## src/rtl/multicycle_control.sv

```systemverilog
// Multi-cycle FSM controller sequencing the MIPS datapath (IF/DEC/EX/MEM/WB).
// Define CTRL_MEM_TIMEOUT_EN to add the sticky data-memory timeout fault (ERR state).
module multicycle_control
  #(parameter int MEM_TIMEOUT = 16)
(
  input  logic        Clk,
  input  logic        Reset,
  input  logic [31:0] Instr,
  input  logic        Zero,
  input  logic        Mem_Ack,
  output logic        Instr_LdEn,
  output logic        PC_sel,
  output logic        PC_LdEn,
  output logic        RF_WrEn,
  output logic        RF_WrData_sel,
  output logic        RF_B_sel,
  output logic        ALU_Bin_sel,
  output logic [3:0]  ALU_func,
  output logic        Mem_Req,
  output logic        Mem_WrEn,
  output logic        Illegal,
  output logic        Err,
  output logic [2:0]  State
);
  typedef enum logic [2:0] {
    S_IF  = 3'd0,
    S_DEC = 3'd1,
    S_EX  = 3'd2,
    S_MEM = 3'd3,
    S_WB  = 3'd4,
    S_ERR = 3'd5
  } state_t;

  localparam logic [3:0] ALU_ADD = 4'b0000;
  localparam logic [3:0] ALU_SUB = 4'b0001;
  localparam logic [3:0] ALU_AND = 4'b0010;
  localparam logic [3:0] ALU_OR  = 4'b0011;

  state_t     r_state;
  state_t     w_next;
  logic [5:0] w_op;
  logic       w_nop, w_rtype, w_addi, w_andi, w_ori, w_lw, w_sw;
  logic       w_beq, w_bne, w_b, w_imm, w_branch, w_undef, w_taken;

  assign w_op = Instr[31:26];

  // All-zero word is a nop even though its opcode field matches beq.
  always_comb begin
    w_nop   = (Instr == 32'h0);
    w_rtype = (w_op == 6'b100000);
    w_addi  = (w_op == 6'b110000);
    w_andi  = (w_op == 6'b110010);
    w_ori   = (w_op == 6'b110011);
    w_lw    = (w_op == 6'b001111);
    w_sw    = (w_op == 6'b011111);
    w_beq   = (w_op == 6'b000000) && !w_nop;
    w_bne   = (w_op == 6'b000001);
    w_b     = (w_op == 6'b111111);
    w_imm   = w_addi | w_andi | w_ori;
    w_branch = w_beq | w_bne | w_b;
    w_undef = !(w_nop | w_rtype | w_imm | w_lw | w_sw | w_branch);
    w_taken = w_b | (w_beq & Zero) | (w_bne & ~Zero);
  end

`ifdef CTRL_MEM_TIMEOUT_EN
  localparam int CW = $clog2(MEM_TIMEOUT + 1);
  localparam logic [CW-1:0] TO_LAST = CW'(MEM_TIMEOUT - 1);

  logic [CW-1:0] r_cnt;
  logic          w_timeout;

  // Counter is held at zero outside MEM, so every MEM visit starts from zero.
  always_ff @(posedge Clk) begin
    if (Reset || r_state != S_MEM) begin
      r_cnt <= '0;
    end else if (!Mem_Ack) begin
      r_cnt <= r_cnt + CW'(1);
    end
  end

  assign w_timeout = (r_cnt == TO_LAST) && !Mem_Ack;
`endif

  always_ff @(posedge Clk) begin
    if (Reset) begin
      r_state <= S_IF;
    end else begin
      r_state <= w_next;
    end
  end

  // Reset gates every output so a request in flight is dropped in the reset cycle.
  always_comb begin
    w_next        = r_state;
    Instr_LdEn    = 1'b0;
    PC_sel        = 1'b0;
    PC_LdEn       = 1'b0;
    RF_WrEn       = 1'b0;
    RF_WrData_sel = 1'b0;
    RF_B_sel      = 1'b0;
    ALU_Bin_sel   = 1'b0;
    ALU_func      = ALU_ADD;
    Mem_Req       = 1'b0;
    Mem_WrEn      = 1'b0;
    Illegal       = 1'b0;
    Err           = 1'b0;
    State         = r_state;
    if (Reset) begin
      w_next = S_IF;
      State  = S_IF;
    end else begin
      case (r_state)
        S_IF: begin
          Instr_LdEn = 1'b1;
          w_next     = S_DEC;
        end
        S_DEC: begin
          if (w_nop || w_undef) begin
            PC_LdEn = 1'b1;
            Illegal = w_undef;
            w_next  = S_IF;
          end else begin
            w_next = S_EX;
          end
        end
        S_EX: begin
          ALU_Bin_sel = w_imm | w_lw | w_sw;
          RF_B_sel    = w_beq | w_bne;
          if (w_rtype)            ALU_func = Instr[3:0];
          else if (w_andi)        ALU_func = ALU_AND;
          else if (w_ori)         ALU_func = ALU_OR;
          else if (w_beq | w_bne) ALU_func = ALU_SUB;
          if (w_branch) begin
            PC_LdEn = 1'b1;
            PC_sel  = w_taken;
            w_next  = S_IF;
          end else if (w_lw || w_sw) begin
            w_next = S_MEM;
          end else begin
            w_next = S_WB;
          end
        end
        S_MEM: begin
          Mem_Req     = 1'b1;
          Mem_WrEn    = w_sw;
          ALU_Bin_sel = 1'b1;
          RF_B_sel    = w_sw;
          if (Mem_Ack) begin
            if (w_sw) begin
              PC_LdEn = 1'b1;
              w_next  = S_IF;
            end else begin
              w_next = S_WB;
            end
          end
`ifdef CTRL_MEM_TIMEOUT_EN
          else if (w_timeout) begin
            w_next = S_ERR;
          end
`endif
        end
        S_WB: begin
          RF_WrEn       = 1'b1;
          RF_WrData_sel = w_lw;
          RF_B_sel      = w_imm | w_lw;
          PC_LdEn       = 1'b1;
          w_next        = S_IF;
        end
`ifdef CTRL_MEM_TIMEOUT_EN
        S_ERR: begin
          Err = 1'b1;
        end
`endif
        default: w_next = S_IF;
      endcase
    end
  end
endmodule
```

## config.mk

```make
export PLATFORM = asap7
export DESIGN_NAME = multicycle_control
export DESIGN_NICKNAME = d
export VERILOG_FILES = /design/src/rtl/multicycle_control.sv
export SDC_FILE = /design/constraint.sdc
export NUM_CORES = 1
export LEC_CHECK = 0
export ABC_AREA = 1
export BUFFER_PORTS_ARGS = -buffer_cell BUFx2_ASAP7_75t_R
export CORE_UTILIZATION = 48
export CORNER = BC
export DETAILED_ROUTE_END_ITERATION = 8
export GPL_TIMING_DRIVEN = 0
export PLACE_DENSITY_LB_ADDON = 0.1
export SETUP_SLACK_MARGIN = 50.0
export SLEW_MARGIN = 25
export SYNTH_ARGS = -nofsm -noshare
export SYNTH_HDL_FRONTEND = slang
export SYNTH_SLANG_ARGS = --single-unit
```

## constraint.sdc

```tcl
# times in ps, capacitances in fF
create_clock -name Clk -period 230 [get_ports Clk]
set_clock_uncertainty 15 [all_clocks]
set_input_delay 23 -clock Clk [delete_from_list [all_inputs] [get_ports Clk]]
set_output_delay 23 -clock Clk [all_outputs]
set_load 2 [all_outputs]
```

==> results.py, run 1 <==
metrics = {
    "outcome": {
        "status": "completed",
    },
    "setup_path": {
        "r2r_slack_ps": 66,
        "crit_family": "simple AND/OR/NAND/NOR gates",
        "arrival_ps": 173,
        "max_stage_delay_ps": 37,
        "cp_cell_sequence": "INVx1 > AND2x4 > NAND2x2 > OR4x1 > AOI21x1 > AOI21x1 > OAI21x1 > BUFx3",
        "setup.worst_path.end_class": "output pin",
        "critical_path.most_common_cell": "AOI21x1",
        "crit_type": "register to output pin",
        "crit_slowest_cell": "DFFHQNx1",
        "cp_num_buf_inv": 2,
        "cp_max_fo": 4,
        "required_ps": 192,
        "critPathLaunchType": "register",
    },
    "power_and_ir_drop": {
        "p_per_area_nw_per_um2": 6330,
        "p_leak_nw": 14.2,
        "p_clk_frac": 0.276,
        "vdd_ir_drop_max_v": 0.00182,
        "switchingPower_w": 0.0000439,
        "p_int_w": 0.0000790,
        "seqPwrFrac": 0.178,
        "swShare": 0.357,
        "comb_power_share": 0.545,
    },
    "route": {
        "drtIter0Drc": 14,
        "wl_per_cell_um": 1.55,
        "dr.pass1.iters": 4,
        "drtAntennaViolNets": 0,
        "viasPerCell": 5.56,
        "drc": 0,
        "routed_wl_um": 346,
        "dr_total_vias": 1240,
    },
    "final_layout": {
        "num-nets-final": 226,
        "largest_register": "r_state",
        "antennaDiodeCount": 0,
        "fin_cells": 223,
        "syn_to_final_growth_pct": 71.2,
        "regArea_um2": 0.889,
        "fillCellCount": 107,
        "drive_above_1_share": 0.598,
        "largest_reg_flops": 3,
        "multi_input_area_um2": 9.96,
        "reg_top3": "r_state x3",
        "finish.instance_area_um2": 19.4,
    },
    "logic_synthesis": {
        "synthFlopType": "DFFHQNx1",
        "ys_seq_area_frac": 0.0771,
        "ys_ff_latch": 3,
        "yosys.area.top_type_share": 0.177,
        "ys_async_sr_fraction": 0,
        "synth_area_leaders": "NOR2x1 18%, NAND2x1 12%, NOR2x2 10%, DFFHQNx1 7.7%, AOI21x1 7.2%",
        "synth_top_cell_by_area": "NOR2x1",
        "yosys_warnings": 1,
        "postSynthAreaPerCell_um2": 0.100,
        "syn_nets": 149,
        "syn_area_um2": 11.3,
        "synth.distinct_cells": 25,
        "synthCells": 113,
    },
    "timing": {
        "worst_slew_pin_slew_ps": 36.5,
        "setup_violations": 0,
        "rsz0062_at_grt": "yes",
        "finalWorstSetupSlack_ps": 19.1,
        "maxSlewViolCount": 0,
        "fmax_mhz": 4740,
        "fin_tns_setup_ps": 0,
        "finalCritPeriodShare": 0.917,
        "hold_viol_final": 0,
        "slew_headroom": 0.886,
        "whs_ps": 2.67,
        "layout_min_cycle_time_ps": 211,
    },
    "cts": {
        "path_clk_slew_ps": 8,
        "cts.path.max_buffers": 2,
        "cts-root-buf": "BUFx2",
        "cts_tree": "done",
        "cts_buffers": 3,
        "clock_latency_ps": 26,
        "cts_sinks": 3,
        "htreeDepth": 1,
    },
    "placed_design": {
        "place_ws_ps": 16.2,
        "place_congestion": 0.485,
        "dp_hpwl_um": 247,
        "place_inst": 198,
        "placed_area_um2": 16.1,
        "portBuffers": 51,
    },
    "global_route": {
        "track_usage": 0.0885,
        "grt_first_pass_wirelength_um": 546,
        "grt_max_degree": 9,
        "grt_overflow": 0,
        "grt_pass1_vias": 1338,
    },
    "floorplanning": {
        "dieWidth_um": 6.86,
        "core_area_um2": 22.1,
        "rows": 17,
        "dieArea_um2": 47.1,
        "die_height_um": 6.86,
        "start_util": 0.514,
        "io_pins": 54,
    },
    "hold_path": {
        "hp-class": "primary input to register",
    },
    "job": {
        "maxCapViolCount": 0,
    },
}
## through the flow
stage,power (W),util
final,0.000123,0.880
after CTS,0.000117,0.840
after global routing,0.000127,0.880
after global placement,0.0000706,0.728
after floorplan,0.0000490,-
after detailed placement,0.0000713,0.728
## synthesized netlist by cell type (4+ instances only)
master	n
NAND2x1	15
OAI21x1	4
NAND2x2	4
INVx1	15
NOR2x2	8
AOI21x1	7
AND4x2	4
AND2x2	5
NOR2x1	23
AND3x1	4
## routing by layer
layer | GRT usage | up-vias | wire length (um)
M1 | - | 517 | -
M2 | 0.149 | 593 | 102
M4 | 0.0232 | 42 | 26
M5 | 0.0604 | 0 | 33
M3 | 0.196 | 88 | 183
M7 | 0 | - | 0
M6 | 0 | 0 | 0
## power by group through the flow
stage	Sequential [W]	Combinational [W]	Clock, W
2_1_floorplan	0.0000230	0.0000260	0
4_1_cts	0.0000219	0.0000607	0.0000343
3_5_place_dp	0.0000232	0.0000481	0
5_1_grt	0.0000219	0.0000693	0.0000354
3_3_place_gp	0.0000231	0.0000474	0
6_report	0.0000219	0.0000670	0.0000340
## kinds of logic (layout without fill, tap and decap cells)
family | count (synthesis) | in the layout | share of synthesized area
compound gates | 19 | 19 | 0.188
other cells | 1 | 1 | 0.00386
simple gates | 72 | 72 | 0.648
flops | 3 | 3 | 0.0771
buf+inv | 18 | 94 | 0.0835
## layout by cell type, fill, tap and decap left out, types with 4 or more instances in the layout
cell	instances
AND4x2	4
AOI21x1	7
BUFx2	43
BUFx3	27
INVx1	15
NAND2x1	12
NAND2x2	7
NOR2x1	23
NOR2x2	8
OAI21x1	4
## final cells by class
class,count,area share
buffer,2,0.0113
clock buffer,4,0.0150
tap,34,0.0511
inverter,16,0.0375
tie,1,0.00225
timing repair buffer,72,0.324
multi-input combinational,91,0.513
sequential,3,0.0458
## what timing repair did
item	in CTS	in global routing
setup buffers	15	5
gates cloned	0	0
gates resized for setup	24	11
hold endpoints to repair	2	0
hold buffers	1	0
pin swaps	15	6
endpoints found under the setup margin	11	13
## tightest hold or removal path, delay by kind of cell
kind                   cells  cell delay, ps
AND/OR/NAND/NOR            1              13
buffers and inverters      1              12
AO/OA/AOI/OAI              1               6
## path summary, 6_finish.rpt
path | start | end | cells past startpoint
hold reg to reg | r_state[2]$_SDFFE_PP0P_ | r_state[2]$_SDFFE_PP0P_ | 4
setup / recovery | r_state[1]$_SDFFE_PP0P_ | PC_LdEn | 8
hold / removal | Reset | r_state[2]$_SDFFE_PP0P_ | 3
setup reg to reg | r_state[1]$_SDFFE_PP0P_ | r_state[2]$_SDFFE_PP0P_ | 7
Power figures use the tool's default switching activity.
==> run 2: changes to the inputs <==
--- a/config.mk
+++ b/config.mk
@@ -7,7 +7,11 @@
 export LEC_CHECK = 0
 export ABC_AREA = 1
 export BUFFER_PORTS_ARGS = -buffer_cell BUFx2_ASAP7_75t_R
-export CORE_UTILIZATION = 48
+export CELL_PAD_IN_SITES_DETAIL_PLACEMENT = 1
+export CELL_PAD_IN_SITES_GLOBAL_PLACEMENT = 2
+export CORE_ASPECT_RATIO = 2
+export CORE_MARGIN = 1.5
+export CORE_UTILIZATION = 25
 export CORNER = BC
 export DETAILED_ROUTE_END_ITERATION = 8
 export GPL_TIMING_DRIVEN = 0
==> results.py, run 2 (synthesis results as in run 1) <==
metrics = {
    "outcome": {
        "status": "completed",
    },
    "hold_path": {
        "worstHoldPathCells": 3,
        "hp-class": "primary input to register",
    },
    "final_layout": {
        "syn_to_final_growth_pct": 86.9,
        "antennaDiodeCount": 0,
        "largest_reg_flops": 3,
        "reg_top3": "r_state x3",
        "largest_register": "r_state",
        "finish.instance_area_um2": 21.2,
        "num-nets-final": 223,
        "postLayoutCoreUtil": 0.492,
        "regArea_um2": 0.889,
        "drive_above_1_share": 0.629,
        "multi_input_area_um2": 10.3,
        "fillCellCount": 344,
        "final_cell_mix": "30 x BUFx2, 29 x BUFx3, 17 x NOR2x1",
        "final_common_cell": "BUFx2",
    },
    "cts": {
        "path_clk_slew_ps": 7,
        "cts_buffers": 3,
        "cts-root-buf": "BUFx2",
        "htreeDepth": 1,
        "cts_tree": "done",
        "cts_sinks": 3,
        "cts.path.max_buffers": 2,
        "clock_latency_ps": 25,
    },
    "placed_design": {
        "place_congestion": 0.542,
        "portBuffers": 51,
        "dp_hpwl_um": 339,
        "place_ws_ps": 12.9,
        "placed_area_um2": 17.0,
    },
    "timing": {
        "finalWorstSetupSlack_ps": 20.4,
        "whs_ps": 3.07,
        "fin_tns_setup_ps": 0,
        "layout_min_cycle_time_ps": 210,
        "hold_viol_final": 0,
        "slew_headroom": 0.887,
        "setup_violations": 0,
        "maxSlewViolCount": 0,
        "worst_slew_pin_slew_ps": 36.3,
        "fmax_mhz": 4770,
        "finalCritPeriodShare": 0.911,
        "rsz0062_at_grt": "yes",
    },
    "global_route": {
        "grt_first_pass_wirelength_um": 625,
        "grt_pass1_vias": 1341,
        "grt_max_degree": 9,
        "track_usage": 0.0507,
        "grt_overflow": 0,
    },
    "setup_path": {
        "rr_worst_depth": 7,
        "setup.worst_path.end_class": "output pin",
        "arrival_ps": 172,
        "critPathLaunchType": "register",
        "crit_type": "register to output pin",
        "required_ps": 192,
        "cp_max_fo": 5,
    },
    "route": {
        "drtAntennaViolNets": 0,
        "m4_length_um": 35,
        "drtIter0Drc": 22,
        "wl_per_cell_um": 1.57,
        "routed_wl_um": 400,
        "drt-m2-wl_um": 105,
        "viasPerCell": 4.73,
        "dr.pass1.iters": 2,
        "wl_m3_um": 224,
        "dr_total_vias": 1201,
        "drc": 0,
    },
    "floorplanning": {
        "start_util": 0.263,
        "die_height_um": 12.5,
        "rows": 34,
        "core_area_um2": 43.1,
        "dieWidth_um": 7.76,
        "dieArea_um2": 97.2,
        "io_pins": 54,
    },
    "power_and_ir_drop": {
        "vdd_ir_drop_max_v": 0.00123,
        "p_per_area_nw_per_um2": 5890,
        "p_leak_nw": 15.3,
    },
    "job": {
        "maxCapViolCount": 0,
    },
}
[run 2: final timing paths]
| kind | slack, ps | startpoint | end |
|---|---|---|---|
| worst max register to register | 68 | r_state[1]$_SDFFE_PP0P_ | r_state[2]$_SDFFE_PP0P_ |
| worst max-delay path | 20 | r_state[0]$_SDFFE_PP0P_ | RF_B_sel |
| worst min-delay path | 3 | Reset | r_state[2]$_SDFFE_PP0P_ |
| worst min register to register | 54 | r_state[0]$_SDFFE_PP0P_ | r_state[0]$_SDFFE_PP0P_ |
[run 2: area by class of cell]
class	instances	area share
timing repair buffer	69	0.317
inverter	16	0.0351
clock buffer	4	0.0138
multi-input combinational	91	0.486
tie	1	0.00206
buffer	2	0.0103
sequential	3	0.0420
tap	68	0.0935
[run 2: stage by stage]
| step | cells | total power (W) |
|---|---|---|
| 3_5_place_dp | 232 | 0.0000720 |
| 2_1_floorplan | 113 | 0.0000490 |
| 6_report | 254 | 0.000125 |
| 4_1_cts | 250 | 0.000122 |
| 3_3_place_gp | 232 | 0.0000715 |
| 5_1_grt | 254 | 0.000129 |
[run 2: worst max-delay path, cell delays in order (launching register included)]
cell,delay (ps)
DFFHQNx2,42
BUFx4f,19
NOR2x2,12
AND2x2,16
AND2x2,15
AO221x2,25
BUFx2,16
[run 2: routing by layer]
metal,global-route usage,share of wire,up-vias
M1,-,-,511
M2,0.0769,0.26,597
M3,0.124,0.56,63
M4,0.0177,0.088,30
M5,0.0238,0.088,0
M6,0,0,0
M7,0,0,-
[run 2: power by group]
group | switching [W] | leakage (nW) | internal (W) | total [W]
logic | 0.0000322 | 14.6 | 0.0000376 | 0.0000698
registers | 0.000000666 | 0.524 | 0.0000212 | 0.0000219
clock network | 0.0000105 | 0.174 | 0.0000226 | 0.0000331
total | 0.0000433 | 15.3 | 0.0000815 | 0.000125
[run 2: what timing repair did]
action / 4_1_cts / 5_1_grt
hold buffers: 1 / 0
setup endpoints to repair: 11 / 12
pin swaps: 30 / 11
setup buffers: 13 / 4
gates resized for setup: 60 / 8
endpoints found under the hold margin: 2 / 0
==> run 3: changes to the inputs <==
--- a/config.mk
+++ b/config.mk
@@ -16,7 +16,7 @@
 export DETAILED_ROUTE_END_ITERATION = 8
 export GPL_TIMING_DRIVEN = 0
 export PLACE_DENSITY_LB_ADDON = 0.1
-export SETUP_SLACK_MARGIN = 50.0
+export RECOVER_POWER = 100
 export SLEW_MARGIN = 25
 export SYNTH_ARGS = -nofsm -noshare
 export SYNTH_HDL_FRONTEND = slang
==> results.py, run 3 (synthesis results as in run 1) <==
metrics = {
    "global_route": {
        "track_usage": 0.0460,
        "grt_overflow": 0,
        "grt_max_degree": 10,
        "grt_first_pass_wirelength_um": 570,
        "grt_pass1_vias": 1234,
    },
    "setup_path": {
        "critPathLaunchType": "register",
        "cp_cell_sequence": "INVx1 > AND2x2 > NAND2x1 > OR4x1 > AOI21x1 > AOI21x1 > OAI21x1 > BUFx2",
        "rr_worst_depth": 6,
        "required_ps": 192,
        "reg2reg_to": "r_state[2]$_SDFFE_PP0P_",
        "rr_startpoint": "r_state[1]$_SDFFE_PP0P_",
        "max_stage_delay_ps": 36,
        "cp_max_fo": 4,
        "crit_path_end": "PC_LdEn",
        "critical_path.most_common_cell": "AOI21x1",
        "arrival_ps": 181,
        "crit_slowest_cell": "DFFHQNx1",
        "r2r_slack_ps": 73,
        "setup.worst_path.end_class": "output pin",
        "crit_start": "r_state[1]$_SDFFE_PP0P_",
        "crit_type": "register to output pin",
    },
    "floorplanning": {
        "dieWidth_um": 7.76,
        "dieArea_um2": 97.2,
        "die_height_um": 12.5,
        "rows": 34,
        "io_pins": 54,
        "start_util": 0.263,
        "core_area_um2": 43.1,
    },
    "timing": {
        "fmax_mhz": 4560,
        "hold_viol_final": 0,
        "rsz0062_at_grt": "no",
        "slew_headroom": 0.866,
        "fin_tns_setup_ps": 0,
        "worst_slew_pin_slew_ps": 43.0,
        "maxSlewViolCount": 0,
        "setup_violations": 0,
        "layout_min_cycle_time_ps": 219,
        "finalCritPeriodShare": 0.953,
    },
    "route": {
        "drc": 0,
        "dr_total_vias": 1136,
        "dr.pass1.iters": 2,
        "wl_m3_um": 194,
        "wl_per_cell_um": 1.51,
        "m4_length_um": 36,
        "viasPerCell": 4.71,
        "drtAntennaViolNets": 0,
        "drt-m2-wl_um": 97,
        "routed_wl_um": 364,
        "drtIter0Drc": 18,
    },
    "final_layout": {
        "reg_top3": "r_state x3",
        "syn_to_final_growth_pct": 55.3,
        "largest_register": "r_state",
        "fillCellCount": 348,
        "final_cell_mix": "60 x BUFx2, 24 x NOR2x1, 16 x NAND2x1",
        "num-nets-final": 210,
        "largest_reg_flops": 3,
        "antennaDiodeCount": 0,
        "final_common_cell": "BUFx2",
        "drive_above_1_share": 0.520,
    },
    "power_and_ir_drop": {
        "seqPwrFrac": 0.211,
        "switchingPower_w": 0.0000384,
        "power_w": 0.000106,
        "vdd_ir_drop_max_v": 0.00119,
        "swShare": 0.363,
        "p_int_w": 0.0000673,
        "p_per_area_nw_per_um2": 6010,
        "p_leak_nw": 10.7,
        "comb_power_share": 0.476,
        "p_clk_frac": 0.313,
    },
    "cts": {
        "htreeDepth": 1,
        "cts-root-buf": "BUFx2",
        "path_clk_slew_ps": 7,
        "clock_latency_ps": 25,
        "cts.path.max_buffers": 2,
        "cts_sinks": 3,
        "cts_buffers": 3,
        "cts_tree": "done",
    },
    "placed_design": {
        "place_congestion": 0.542,
        "dp_hpwl_um": 339,
        "portBuffers": 51,
    },
    "hold_path": {
        "hp-class": "primary input to register",
        "worstHoldStart": "Reset",
    },
    "job": {
        "maxCapViolCount": 0,
    },
    "outcome": {
        "status": "completed",
    },
}
## run 3: cell type report
class / instances / area [um^2] / area share
multi-input cells: 91 / 9.36 / 0.531
repair buffers: 56 / 4.10 / 0.233
well taps: 68 / 1.98 / 0.113
flip-flops and latches: 3 / 0.889 / 0.0505
inverters: 16 / 0.729 / 0.0414
clock buffers: 4 / 0.292 / 0.0166
plain buffers: 2 / 0.219 / 0.0124
tie cells: 1 / 0.0437 / 0.00248
## run 3: repair_timing
action | 4_1_cts | 5_1_grt
setup buffers | 1 | 3
hold buffers | 1 | 0
hold endpoints to repair | 2 | 0
resized for setup | 1 | 0
setup endpoints to repair | 1 | 1
## run 3: stage by stage
stage / worst slack (ps) / hold WS (ps) / std cells / instance area [um^2] / utilization
2_1_floorplan: 50.8 / 16.9 / 113 / 11.3 / -
3_3_place_gp: 13.5 / 18.6 / 232 / 17.0 / 0.395
3_5_place_dp: 12.9 / 18.3 / 232 / 17.0 / 0.395
4_1_cts: 2.83 / 4.75 / 238 / 17.5 / 0.406
5_1_grt: 2.47 / 4.25 / 241 / 17.6 / 0.408
6_report: 10.8 / 4.38 / 241 / 17.6 / 0.408
## run 3: how the worst min path moves through the flow
stage / end / slack (ps) / cells past startpoint
6_report: r_state[1]$_SDFFE_PP0P_ / 4 / 3
3_3_place_gp: r_state[0]$_SDFFE_PP0P_ / 19 / 2
4_1_cts: r_state[1]$_SDFFE_PP0P_ / 5 / 3
5_1_grt: r_state[1]$_SDFFE_PP0P_ / 4 / 3
2_1_floorplan: r_state[0]$_SDFFE_PP0P_ / 17 / 2
3_5_place_dp: r_state[0]$_SDFFE_PP0P_ / 18 / 2
## run 3: power by group through the flow
stage / sequential, W / clock (W) / combinational, W
3_5_place_dp: 0.0000232 / 0 / 0.0000487
2_1_floorplan: 0.0000230 / 0 / 0.0000260
4_1_cts: 0.0000230 / 0.0000333 / 0.0000497
6_report: 0.0000223 / 0.0000331 / 0.0000504
3_3_place_gp: 0.0000233 / 0 / 0.0000482
5_1_grt: 0.0000223 / 0.0000348 / 0.0000532
## run 3: layer usage
layer,track usage,part of all wire,up-vias
M5,0.0234,0.096,0
M4,0.0185,0.099,30
M3,0.109,0.53,63
M7,0,0,-
M2,0.0693,0.27,558
M1,-,-,485
M6,0,0,0
## run 3: worst max-delay path: cells and delay by family, from the launching register on
| kind | cells | cell delay [ps] |
|---|---|---|
| compound gates | 3 | 28 |
| flops | 1 | 36 |
| buf+inv | 2 | 26 |
| simple gates | 3 | 63 |
